$ cat config.mk
export PLATFORM = asap7
export DESIGN_NAME = pipeline_hazard_controller
export DESIGN_NICKNAME = d
export VERILOG_FILES = /design/src/rtl/pipeline_hazard_controller_pkg.sv /design/src/rtl/pipeline_hazard_controller_forwarding_unit.sv /design/src/rtl/pipeline_hazard_controller.sv
export SDC_FILE = /design/constraint.sdc
export NUM_CORES = 1
export LEC_CHECK = 0
export BUFFER_PORTS_ARGS = -buffer_cell BUFx2_ASAP7_75t_R
export CAP_MARGIN = 30
export CORE_MARGIN = 0.75
export CORE_UTILIZATION = 47
export CORNER = BC
export DETAILED_ROUTE_END_ITERATION = 8
export PLACE_DENSITY = 0.78
export SYNTH_ARGS = -nofsm -noshare
export SYNTH_HDL_FRONTEND = slang
export SYNTH_SLANG_ARGS = --single-unit
$ cat constraint.sdc
# times in ps, capacitances in fF
create_clock -name clk -period 390 [get_ports clk]
set_clock_uncertainty 15 [all_clocks]
set_input_delay 117 -clock clk [delete_from_list [all_inputs] [get_ports clk]]
set_output_delay 117 -clock clk [all_outputs]
set_load 0.5 [all_outputs]
$ cat src/rtl/pipeline_hazard_controller_pkg.sv
// Shared encodings for the 5-stage pipeline hazard controller.
package pipeline_hazard_controller_pkg;

    localparam int unsigned REG_WIDTH = 5;
    localparam int unsigned FWD_WIDTH = 2;

    localparam logic [FWD_WIDTH-1:0] FWD_REGFILE = 2'b00;
    localparam logic [FWD_WIDTH-1:0] FWD_MEMWB   = 2'b01;
    localparam logic [FWD_WIDTH-1:0] FWD_EXMEM   = 2'b10;

    localparam logic [REG_WIDTH-1:0] REG_ZERO = 5'd0;

    typedef enum logic [1:0] {
        RUN   = 2'd0,
        STALL = 2'd1,
        FLUSH = 2'd2
    } ctrlState_t;

endpackage

$ cat src/rtl/pipeline_hazard_controller_forwarding_unit.sv
// EX-stage operand forwarding selects; EX/MEM wins over MEM/WB, $0 never forwarded.
module pipeline_hazard_controller_forwarding_unit
    import pipeline_hazard_controller_pkg::*;
(
    input  logic [4:0] ex_rs,
    input  logic [4:0] ex_rt,
    input  logic       mem_reg_write,
    input  logic [4:0] mem_write_reg,
    input  logic       wb_reg_write,
    input  logic [4:0] wb_write_reg,
    output logic [1:0] forward_a,
    output logic [1:0] forward_b
);

    logic memHitA, memHitB, wbHitA, wbHitB;

    always_comb begin
        memHitA = mem_reg_write && (mem_write_reg != REG_ZERO) && (mem_write_reg == ex_rs);
        memHitB = mem_reg_write && (mem_write_reg != REG_ZERO) && (mem_write_reg == ex_rt);
        wbHitA  = wb_reg_write  && (wb_write_reg  != REG_ZERO) && (wb_write_reg  == ex_rs);
        wbHitB  = wb_reg_write  && (wb_write_reg  != REG_ZERO) && (wb_write_reg  == ex_rt);
    end

    always_comb begin
        forward_a = FWD_REGFILE;
        forward_b = FWD_REGFILE;
        if (memHitA)     forward_a = FWD_EXMEM;
        else if (wbHitA) forward_a = FWD_MEMWB;
        if (memHitB)     forward_b = FWD_EXMEM;
        else if (wbHitB) forward_b = FWD_MEMWB;
    end

endmodule

$ cat src/rtl/pipeline_hazard_controller.sv
// Load-use stall, taken-branch flush and forwarding control for the MIPS pipeline,
// with saturating stall/flush counters and a sticky protocol-error flag.
module pipeline_hazard_controller
    import pipeline_hazard_controller_pkg::*;
#(
    parameter int unsigned CNT_WIDTH = 16
)
(
    input  logic                 clk,
    input  logic                 reset,
    input  logic [4:0]           id_rs,
    input  logic [4:0]           id_rt,
    input  logic                 id_uses_rt,
    input  logic [4:0]           ex_rs,
    input  logic [4:0]           ex_rt,
    input  logic                 ex_mem_read,
    input  logic [4:0]           ex_write_reg,
    input  logic                 mem_reg_write,
    input  logic [4:0]           mem_write_reg,
    input  logic                 wb_reg_write,
    input  logic [4:0]           wb_write_reg,
    input  logic                 branch_taken_mem,
    output logic                 pc_enable,
    output logic                 if_id_enable,
    output logic                 if_id_flush,
    output logic                 id_ex_flush,
    output logic                 ex_mem_flush,
    output logic [1:0]           forward_a,
    output logic [1:0]           forward_b,
    output logic [CNT_WIDTH-1:0] stall_count,
    output logic [CNT_WIDTH-1:0] flush_count,
    output logic                 proto_error
);

    ctrlState_t state, stateNext;
    logic       hz, br;
    logic [1:0] fwdA, fwdB;

    pipeline_hazard_controller_forwarding_unit forwardingUnit (
        .ex_rs         (ex_rs),
        .ex_rt         (ex_rt),
        .mem_reg_write (mem_reg_write),
        .mem_write_reg (mem_write_reg),
        .wb_reg_write  (wb_reg_write),
        .wb_write_reg  (wb_write_reg),
        .forward_a     (fwdA),
        .forward_b     (fwdB)
    );

    // In FLUSH the MEM stage carries the bubble we injected, so its branch flag is stale.
    always_comb begin
        hz = ex_mem_read && (ex_write_reg != REG_ZERO) &&
             ((ex_write_reg == id_rs) || (id_uses_rt && (ex_write_reg == id_rt)));
        br = branch_taken_mem && (state != FLUSH);
    end

    always_comb begin
        stateNext    = RUN;
        pc_enable    = 1'b1;
        if_id_enable = 1'b1;
        if_id_flush  = 1'b0;
        id_ex_flush  = 1'b0;
        ex_mem_flush = 1'b0;
        forward_a    = fwdA;
        forward_b    = fwdB;
        if (br) begin
            stateNext    = FLUSH;
            if_id_flush  = 1'b1;
            id_ex_flush  = 1'b1;
            ex_mem_flush = 1'b1;
        end else if (hz) begin
            stateNext    = STALL;
            pc_enable    = 1'b0;
            if_id_enable = 1'b0;
            id_ex_flush  = 1'b1;
        end
        // Reset holds the pipeline frozen and filled with bubbles.
        if (reset) begin
            pc_enable    = 1'b0;
            if_id_enable = 1'b0;
            if_id_flush  = 1'b1;
            id_ex_flush  = 1'b1;
            ex_mem_flush = 1'b1;
            forward_a    = FWD_REGFILE;
            forward_b    = FWD_REGFILE;
        end
    end

    always_ff @(posedge clk or posedge reset) begin
        if (reset) begin
            state       <= RUN;
            stall_count <= '0;
            flush_count <= '0;
            proto_error <= 1'b0;
        end else begin
            state <= stateNext;
            if (hz && !br && (stall_count != '1))
                stall_count <= stall_count + CNT_WIDTH'(1);
            if (br && (flush_count != '1))
                flush_count <= flush_count + CNT_WIDTH'(1);
            // A single load can only cause one stall; back-to-back means broken upstream control.
            if (hz && (state == STALL))
                proto_error <= 1'b1;
        end
    end

endmodule

After elaboration in Yosys (flattened, before gate mapping) --
Cells that the tools add are included.
Storage, ports and cells: word-level logic and storage cells 51, flip-flop bits (word level) 35, bits of input ports 42
Cells by class: reductions and logical operators 19, multiplexer cells 16, eq/ne operators 10, add/subtract/negate cells 2
Operators by type and width (count):
- adder 16 x 1 -> 16 bit, second input constant | 2
- != test 16 bit, second input constant | 2
- equality test 5 bit | 6
- nonzero test 5 bit | 3
- logical AND 1 bit | 14
- two-way mux 1 bit | 11
- two-way mux 2 bit | 5
- equality test 2 x 1 -> 1 bit, second input constant | 1
- != test 2 bit, second input constant | 1
- logical NOT 1 bit | 1
- logical OR 1 bit | 1

Depth between registers and ports, before layout --
Gate-level depths: netlist of run 1.
depth after elaboration 7, depth in mapped cells 8, gate-level depth less buffers 6

Hierarchy --
From an unflattened synthesis of run 1, not the netlist that was laid out.
Second synthesis, totals: cell total of the unflattened synthesis 240, area, all modules 35.327 um2
By module, submodules not included:
- pipeline_hazard_controller | times used 1, cells an instance 207, sequential area each 13.268 um2, area each 30.224 um2
- pipeline_hazard_controller_forwarding_unit | times used 1, cells an instance 33, sequential area each 0.000 um2, area each 5.103 um2

Worst setup path after synthesis of run 1 --
Ideal clock, no wire load.
path kind input -> output, from input port reset, to output port forward_a[0], stages 4, arrival time 274.4 ps, buffers on the path 0, slack -16.4 ps, required time 258.0 ps, path through INVx1 > AND3x1 > AND4x1 > AND4x1
On the way: cells in the longest elaborated chain, start to end 1
RTL lines:
- from (decl) | line pipeline_hazard_controller.sv:10 | input logic reset,
- two-way mux 2 bit | line pipeline_hazard_controller.sv:78 | if (reset) begin
- to (decl) | line pipeline_hazard_controller.sv:28 | output logic [1:0] forward_a,
Every way passes these cells.

Final worst setup path of run 1 --
from input port ex_write_reg[4], to output port if_id_enable
On the way: cells in the longest elaborated chain, start to end 7
RTL lines:
- from (decl) | line pipeline_hazard_controller.sv:17 | input logic [4:0] ex_write_reg,
- equality test 5 bit | line pipeline_hazard_controller.sv:53 | ((ex_write_reg == id_rs) || (id_uses_rt && (ex_write_reg == id_rt)));
- logical AND 1 bit | line pipeline_hazard_controller.sv:53
- logical OR 1 bit | line pipeline_hazard_controller.sv:53
- logical AND 1 bit (*) | line pipeline_hazard_controller.sv:52 | hz = ex_mem_read && (ex_write_reg != REG_ZERO) &&
- two-way mux 1 bit (*) | line pipeline_hazard_controller.sv:71 | end else if (hz) begin
- two-way mux 1 bit (*) | line pipeline_hazard_controller.sv:66 | if (br) begin
- two-way mux 1 bit (*) | line pipeline_hazard_controller.sv:78
- to (decl) | line pipeline_hazard_controller.sv:24 | output logic if_id_enable,
Every way passes the cells marked *; elsewhere a longest branch is shown, timed or not.

==> results_dict.tcl, run 1 <==
set metrics [dict create \
    num_antenna_cells 0 \
    whs_ps 25.05 \
    whs_endpoint "flush_count[15]" \
    drt_first_pass_iters 4 \
    slew_viol_final 0 \
    dp_hpwl_um 512.8 \
    final_layout_size_suffix_gt1_share_pct 46.26 \
    crit_chain "BUFx2 -> XNOR2x2 -> AND5x1 -> AO21x1 -> AND2x2 -> NOR2x1 -> BUFx2" \
    pre_cts_slack_ps 15.49 \
    syn2layout_area_growth_pct 28.86 \
    grt-ovfl-total 0 \
    wl_per_cell_um 1.515 \
    cts_tree "built" \
    grt_pass1_wl_mm 1.050 \
    port_buffers 83 \
    grt_start_max_net_pins 36 \
    power.static_leakage_nw 25.78 \
    row_count 31 \
    drc 0 \
    crit_family "simple AND/OR/NAND/NOR gates" \
    min_path_type "flip-flop to flip-flop" \
    place_area_um2 42.34 \
    hold_violations 0 \
    ant_nets 0 \
    post_cts_resized 0 \
    dieArea_um2 98.70 \
    num_io_pins 84 \
    stdcell_count 410 \
    worst_ep_required_time_ps 258 \
    die_h_um 9.935 \
    grt_setup_unrepaired "no" \
    num-fill-cells 388 \
    worst-path-buf-inv 2 \
    hold_depth 1 \
    tns_ps 0 \
    max-slew-margin-rel_pct 71.03 \
    crit_type "input port to primary output" \
    power_density_nw_per_um2 14020 \
    fmax_mhz 2674 \
    yosysUniqueCellTypes 28 \
    cts_setup_buffers 0 \
    hold_start "flush_count[15]" \
    htreeDepth 2 \
    core_area_um2 70.51 \
    worstSetupEndpointType "primary output" \
    reg2reg_from "flush_count[1]" \
    ys_ff_latch 35 \
    final_nets 389 \
    synthCells 228 \
    cts_made_buffers 5 \
    setup_slack_ps 16.04 \
    status "finished, final reports clean" \
    worstPathMaxFanout 3 \
    peakVddDrop_mv 2.963 \
    critPathSlowestCell "AND5x1" \
    timing.rr.end "flush_count[7]" \
    arrival_ps 242 \
    grt_pass1_vias 2448 \
    ys_seq_area_share_pct 39.67 \
    cts_max_path_buffers 2 \
    clkSinkCount 35 \
    reg2regPathDepth 5 \
    globalplace.congestion 0.5264 \
    drtIter0Drc 61 \
    max-cap-violations 0 \
    period_needed_ps 374.0 \
    reg2reg_slack_ps 109 \
    synth_area_leaders "DFFASRHQNx1 40%, XNOR2x2 20%, INVx1 5.2%" \
    synth_warnings 1 \
    holdBufCountCts 0 \
    critical_path.most_common_cell "BUFx2" \
    critPathLaunchType "input port" \
    dp_cells 402 \
    num_vias 2410 \
    cts_root_buffer "BUFx2" \
    power.total_mw 0.6044 \
    worst_pin_slew_ps 92.69 \
    critPathMaxStageDelay_ps 29 \
    viasPerCell 5.878 \
    dieWidth_um 9.935 \
    clkTransAtPathRegs_ps 23 \
    track_usage_pct 8.204 \
    fin_area_um2 43.10 \
    yosysTopAreaCellShare_pct 39.67 \
    wl_um 621 \
    initial_utilization_pct 47.44 \
    clock_latency_ps 39 \
    netlist.top_cell.by_area "DFFASRHQNx1" \
    postSynthAreaPerCell_um2 0.1467 \
    setup_viol 0 \
    synth_area_um2 33.45 \
    period_share_pct 95.89 \
    final_core_util_pct 61.12 \
]
[power breakdown]
part	leakage, nW	internal [mW]	switching (mW)
clock	0.554	0.0394	0.0468
sequential	4.17	0.189	0.0572
combinational	21.1	0.164	0.108
[routing by layer]
metal  up-vias  GRT usage, %  routed length (µm)
M1         949             -                   -
M2        1269         17.44                 228
M3         142         15.70                 295
M4          50         2.938                  47
M5           0         4.365                  50
M6           0             0                   0
M7           -             0                   0
[Yosys cell counts, drive strengths merged]
library cell,n
INV,40
NOR3,1
XNOR2,43
AND5,3
TIEHI,1
OA211,1
NOR2,8
NAND3,1
OR4,9
AND4,12
AND2,9
DFFASRHQN,35
OR5,9
OR3,10
OAI21,7
AOI21,2
NAND2,3
AND3,8
OR2,5
AO21,3
BUF,7
OA21,1
XOR2,10
[cells in the final DEF (no fill, tap or decap)]
| cell | instances |
|---|---|
| BUFx2 | 89 |
| XNOR2x2 | 41 |
| INVx1 | 39 |
| DFFASRHQNx1 | 35 |
| TIEHIx1 | 35 |
| AND4x1 | 12 |
| OR3x1 | 10 |
| XOR2x2 | 10 |
| OR4x1 | 9 |
| OR5x1 | 9 |
| AND2x2 | 8 |
| AND3x1 | 8 |
| NOR2x1 | 8 |
| OAI21x1 | 7 |
| OR2x2 | 5 |
| NAND2x1 | 3 |
| AND5x1 | 3 |
| AO21x1 | 3 |
| XNOR2x1 | 2 |
| AOI21x1 | 2 |
| BUFx3 | 2 |
| AND2x4 | 1 |
| OA21x2 | 1 |
| OA211x2 | 1 |
| NOR3x1 | 1 |
| NAND3x1 | 1 |
| INVx2 | 1 |
| INVx4 | 1 |
| BUFx12 | 1 |
[worst reg2reg max path, delay by kind of cell (launching register included)]
family	cells	stage delay, ps
XOR/XNOR	1	21
flip-flops	1	58
AO/OA/AOI/OAI	1	50
AND/OR/NAND/NOR	3	128
[sequential cells by signal, summed over array words and instances (netlist names)]
register / count
stall_count: 16
flush_count: 16
proto_error: 1
state: 2
[final cells by class]
cell class / instances / area (µm²) / area share, %
flip-flops and latches: 35 / 13.27 / 30.78
repair buffers: 85 / 6.226 / 14.45
clock inverters: 1 / 0.08748 / 0.2030
clock buffers: 7 / 0.6707 / 1.556
tie cells: 35 / 1.531 / 3.552
inverters: 40 / 1.764 / 4.093
well taps: 62 / 1.808 / 4.195
multi-input cells: 145 / 17.74 / 41.17
[how the worst max path moves through the flow]
stage,start,to,slack [ps],cells after the start
final,ex_write_reg[4],if_id_enable,16,7
after CTS,ex_write_reg[4],if_id_enable,15,7
after floorplan,ex_write_reg[4],pc_enable,1,8
after global placement,ex_write_reg[4],if_id_enable,16,7
after global routing,ex_write_reg[4],if_id_enable,11,7
after detailed placement,ex_write_reg[4],if_id_enable,15,7
[cell families (layout without fill, tap and decap cells)]
family	after synthesis	after routing	synth area share, %
DFF	35	35	39.67
AOI/OAI and AO/OA	14	14	4.577
and+or+nand+nor	78	78	22.97
other	1	35	0.1308
xor gates and xnor gates	53	53	25.50
buffers and inverters	47	133	7.149
No activity file was read; power rests on OpenSTA's default activity.
==> inputs of run 2 (changes only) <==
--- a/config.mk
+++ b/config.mk
@@ -5,13 +5,14 @@
 export SDC_FILE = /design/constraint.sdc
 export NUM_CORES = 1
 export LEC_CHECK = 0
+export ABC_AREA = 1
 export BUFFER_PORTS_ARGS = -buffer_cell BUFx2_ASAP7_75t_R
 export CAP_MARGIN = 30
 export CORE_MARGIN = 0.75
-export CORE_UTILIZATION = 47
+export CORE_UTILIZATION = 50
 export CORNER = BC
 export DETAILED_ROUTE_END_ITERATION = 8
-export PLACE_DENSITY = 0.78
+export PLACE_DENSITY = 0.79
 export SYNTH_ARGS = -nofsm -noshare
 export SYNTH_HDL_FRONTEND = slang
 export SYNTH_SLANG_ARGS = --single-unit
==> results_dict.tcl, run 2 <==
set metrics [dict create \
    synth_area_um2 46.77 \
    grt_pass1_vias 3206 \
    clkTransAtPathRegs_ps 23 \
    drtIter0Drc 26 \
    cts_tree "built" \
    num_antenna_cells 0 \
    status "finished, final reports clean" \
    wl_per_cell_um 1.485 \
    ys_async_sr_fraction_pct 100.0 \
    htreeDepth 2 \
    final_core_util_pct 62.18 \
    cts_setup_buffers 0 \
    worstPathMaxFanout 4 \
    yosysTopAreaCellShare_pct 28.37 \
    worstSetupEndpointType "primary output" \
    tns_ps 0 \
    synth_warnings 1 \
    route.m3.wl_um 391 \
    critPathSlowestCell "XNOR2x2" \
    cts_made_buffers 5 \
    slew_viol_final 0 \
    cts_max_path_buffers 2 \
    ys_ff_latch 35 \
    max-cap-violations 0 \
    ys_top_cells_by_count "40 x INVx1, 40 x XOR2x2, 37 x NAND2x2, 35 x DFFASRHQNx1, 34 x OAI21x1" \
    num_vias 2965 \
    port_buffers 83 \
    globalplace.congestion 0.5469 \
    grt_start_max_net_pins 23 \
    crit_cells 8 \
    wl_um 765 \
    ys.flop_type "DFFASRHQNx1" \
    ant_nets 0 \
    power_density_nw_per_um2 6955 \
    critPathLaunchType "input port" \
    clock_latency_ps 38 \
    worst-path-buf-inv 2 \
    row_count 35 \
    crit_chain "BUFx2 -> XNOR2x2 -> NAND2x1 -> NOR2x1 -> NAND2x1 -> AOI21x1 -> OR2x2 -> BUFx2" \
    track_usage_pct 8.138 \
    reg2regPathDepth 9 \
    grt_setup_unrepaired "no" \
    synth_area_leaders "DFFASRHQNx1 28%, XOR2x2 14%, NAND2x2 12%" \
    max-slew-margin-rel_pct 45.68 \
    fmax_mhz 2695 \
    viasPerCell 5.757 \
    pre_cts_slack_ps 19.05 \
    final_layout_size_suffix_gt1_share_pct 49.44 \
    dr_wl_m4_um 67 \
    hold_depth 1 \
    period_share_pct 95.15 \
    drt_first_pass_iters 2 \
    final_nets 486 \
    postSynthAreaPerCell_um2 0.1448 \
    setup_slack_ps 18.92 \
    crit_family "simple AND/OR/NAND/NOR gates" \
    final_cell_mix "90 x BUFx2, 40 x INVx1, 40 x XOR2x2, 37 x NAND2x2" \
    power.static_leakage_nw 33.67 \
    core_area_um2 90.83 \
    holdBufCountCts 0 \
    cts_root_buffer "BUFx2" \
    period_needed_ps 371.1 \
    synthCells 323 \
    initial_utilization_pct 51.49 \
    dieArea_um2 124.8 \
    grt-ovfl-total 0 \
    reg_top3 "flush_count x16, stall_count x16, state x2" \
    setup_viol 0 \
    min_path_type "flip-flop to flip-flop" \
    netlist.top_cell.by_area "DFFASRHQNx1" \
    peakVddDrop_mv 2.647 \
    post_cts_resized 0 \
    dieWidth_um 11.17 \
    crit_type "input port to primary output" \
    arrival_ps 239 \
    yosysUniqueCellTypes 33 \
    final_common_cell "BUFx2" \
    dp_hpwl_um 660.6 \
    num_io_pins 84 \
    power.total_mw 0.3928 \
    worst_pin_slew_ps 173.8 \
    wl_m2_um 270 \
    grt_pass1_wl_mm 1.335 \
    syn2layout_area_growth_pct 20.76 \
    clkSinkCount 35 \
    worst_ep_required_time_ps 258 \
    ys_seq_area_share_pct 28.37 \
    hold_violations 0 \
    critPathMaxStageDelay_ps 30 \
    die_h_um 11.17 \
    drc 0 \
]
[run 2: final cells by class]
class | instances | area [µm²]
fill | 505 | 34.35
multi-input combinational | 231 | 29.76
sequential | 35 | 13.27
timing repair buffer | 88 | 6.663
inverter | 48 | 2.479
tap | 70 | 2.041
tie | 35 | 1.531
clock buffer | 8 | 0.7436
[run 2: where the power goes]
group / total (mW) / switching, mW / internal [mW]
Sequential: 0.128 / 0.0231 / 0.105
Clock: 0.0870 / 0.0459 / 0.0410
Combinational: 0.178 / 0.0860 / 0.0918
Total: 0.393 / 0.155 / 0.238
[run 2: kinds of logic (layout without fill, tap and decap cells)]
logic type / after synthesis / after routing / synth area share (%)
compound gates: 52 / 52 / 12.47
other cells: 1 / 35 / 0.09352
xor+xnor: 53 / 53 / 18.17
buf+inv: 56 / 144 / 7.918
flops: 35 / 35 / 28.37
simple gates: 126 / 126 / 32.98
[run 2: metrics by stage]
step	std cells	hold slack, ps	area (µm²)
final	515	32.49	56.48
after detailed placement	507	32.43	55.74
after global routing	515	34.00	56.48
after floorplan	357	29.90	48.26
after CTS	515	32.83	56.48
after global placement	507	32.05	55.74
[run 2: worst paths after layout]
path	from	end	slack [ps]
min reg2reg	stall_count[15]	stall_count[15]	32
min	stall_count[15]	stall_count[15]	32
max reg2reg	flush_count[1]	flush_count[7]	106
min in group asynchronous	reset	stall_count[10]	88
max	ex_write_reg[1]	id_ex_flush	19
max in group asynchronous	reset	proto_error	252
[run 2: layer usage]
metal  track usage (%)  part of all wire [%]  up-vias
M2               16.20                    35     1581
M1                   -                     -     1197
M6                   0                     0        0
M4               3.153                   8.8       41
M7                   0                     0        -
M5               2.600                   4.7        0
M3               17.60                    51      146
[run 2: worst reg2reg max path, stage delays in order, from the launching register on]
cell	delay, ps
DFFASRHQNx1	57
NOR2x2	16
NAND2x2	15
NOR3x2	15
NAND2x2	18
NOR2x2	18
NAND2x1	10
OAI21x1	74
NAND2x1	21
NAND2x1	13
==> inputs of run 3 (changes only) <==
--- a/config.mk
+++ b/config.mk
@@ -8,6 +8,7 @@
 export ABC_AREA = 1
 export BUFFER_PORTS_ARGS = -buffer_cell BUFx2_ASAP7_75t_R
 export CAP_MARGIN = 30
+export CORE_ASPECT_RATIO = 0.7
 export CORE_MARGIN = 0.75
 export CORE_UTILIZATION = 50
 export CORNER = BC
==> results_dict.tcl, run 3 (synthesis results as in run 2) <==
set metrics [dict create \
    status "finished, final reports clean" \
    cts_made_buffers 5 \
    critPathSlowestCell "XNOR2x2" \
    period_needed_ps 369.6 \
    clock_latency_ps 42 \
    worstPathMaxFanout 4 \
    clkSinkCount 35 \
    drtIter0Drc 60 \
    grt_pass1_vias 3059 \
    ant_nets 0 \
    wl_um 796 \
    netSwitchingPower_mw 0.1586 \
    critPathMaxStageDelay_ps 30 \
    reg2reg_slack_ps 104 \
    power_frac_comb_pct 43.8 \
    num_antenna_cells 0 \
    arrival_ps 238 \
    critPathLaunchType "input port" \
    row_count 29 \
    max-slew-margin-rel_pct 43.72 \
    timing.rr.end "flush_count[4]" \
    port_buffers 83 \
    drt_first_pass_iters 3 \
    clkTransAtPathRegs_ps 16 \
    drc 0 \
    cts_root_buffer "BUFx4" \
    core_area_um2 90.06 \
    grt_pass1_wl_mm 1.329 \
    swShare_pct 38.89 \
    viasPerCell 6.155 \
    min_path_type "flip-flop to flip-flop" \
    cts_setup_buffers 0 \
    track_usage_pct 8.218 \
    reg2regPathDepth 9 \
    globalplace.congestion 0.5558 \
    crit_chain "BUFx2 -> XNOR2x2 -> NAND3x1 -> NOR2x1 -> OAI21x1 -> NOR2x2 -> NOR2x1 -> BUFx2" \
    grt_start_max_net_pins 36 \
    dp_cells 494 \
    reg_top3 "flush_count x16, stall_count x16, state x2" \
    cts_tree "built" \
    setup_viol 0 \
    worstSetupEndpointType "primary output" \
    whs_endpoint "stall_count[15]" \
    cts_max_path_buffers 2 \
    power_density_nw_per_um2 7271 \
    power.static_leakage_nw 33.66 \
    num_io_pins 84 \
    post_cts_resized 0 \
    grt_setup_unrepaired "no" \
    worst_pin_slew_ps 180.1 \
    grt-ovfl-total 0 \
    die_h_um 9.592 \
    dieArea_um2 125.3 \
    final_cell_mix "84 x BUFx2, 40 x INVx1, 40 x XOR2x2, 37 x NAND2x2" \
    max-cap-violations 0 \
    period_share_pct 94.76 \
    sequentialPowerShare_pct 31.4 \
    final_layout_size_suffix_gt1_share_pct 49.32 \
    slew_viol_final 0 \
    clockPowerShare_pct 24.8 \
    htreeDepth 2 \
    dp_hpwl_um 661.1 \
    syn2layout_area_growth_pct 19.92 \
    dieWidth_um 13.06 \
    reg2reg_from "flush_count[4]" \
    p_int_mw 0.2492 \
    worst_ep_required_time_ps 258 \
    fmax_mhz 2706 \
    final_common_cell "BUFx2" \
    final_nets 485 \
    hold_violations 0 \
    tns_ps 0 \
    holdBufCountCts 0 \
    hold_start "stall_count[15]" \
    num_vias 3090 \
    crit_type "input port to primary output" \
    hold_depth 1 \
    initial_utilization_pct 51.93 \
    num-fill-cells 489 \
    peakVddDrop_mv 2.428 \
    stdcell_count 502 \
    whs_ps 32.01 \
    wl_per_cell_um 1.586 \
]
## run 3: cell count changes in the layout (fill, tap and decap cells not counted)
cell	delta
INVx4	+1
BUFx6f	-2
BUFx2	-6
BUFx3	+1
BUFx4	+5
## run 3: routing by layer
metal	GRT usage, %	wire length [µm]
M7	0	0
M5	3.280	48
M2	17.66	298
M6	0	0
M4	2.672	67
M3	16.58	381
## run 3: final cells by class
type                            instances  area [µm²]  share of cell area, %
Sequential cell                        35       13.27                  23.65
Tap cell                               58       1.691                  3.015
Tie cell                               35       1.531                  2.729
Clock inverter                          1     0.08748                 0.1560
Timing Repair Buffer                   87       6.459                  11.52
Clock buffer                            7      0.8165                  1.456
Inverter                               48       2.479                  4.419
Multi-Input combinational cell        231       29.76                  53.05
## run 3: metrics by stage
step / util [%] / area [µm²] / power (mW) / setup WS (ps)
after global routing: 62.28 / 56.09 / 0.4225 / 13.94
after global placement: 61.28 / 55.19 / 0.3080 / 21.85
after floorplan: - / 48.26 / 0.2736 / 11.19
final: 62.28 / 56.09 / 0.4079 / 20.45
after detailed placement: 61.28 / 55.19 / 0.3106 / 20.00
after CTS: 62.28 / 56.09 / 0.4106 / 19.78
## run 3: how the worst max path moves through the flow
stage | start | endpoint | slack (ps) | cells past startpoint
finish | ex_write_reg[1] | if_id_enable | 20 | 8
detailed placement | ex_write_reg[1] | id_ex_flush | 20 | 8
floorplan | reset | id_ex_flush | 11 | 3
global route | ex_write_reg[1] | id_ex_flush | 14 | 8
global placement | ex_write_reg[1] | id_ex_flush | 22 | 8
CTS | ex_write_reg[1] | id_ex_flush | 20 | 8
## run 3: critical path, delay by kind of cell
family | cells | cell delay, ps
AND/OR/NAND/NOR | 4 | 44
buffers and inverters | 2 | 31
XOR/XNOR | 1 | 30
AO/OA/AOI/OAI | 1 | 14
## run 3: power by group through the flow
stage / Clock, mW / Sequential, mW / Combinational [mW]
5_1_grt: 0.107 / 0.129 / 0.187
3_3_place_gp: 0 / 0.131 / 0.177
3_5_place_dp: 0 / 0.131 / 0.180
6_report: 0.101 / 0.128 / 0.179
2_1_floorplan: 0 / 0.130 / 0.144
4_1_cts: 0.102 / 0.128 / 0.180
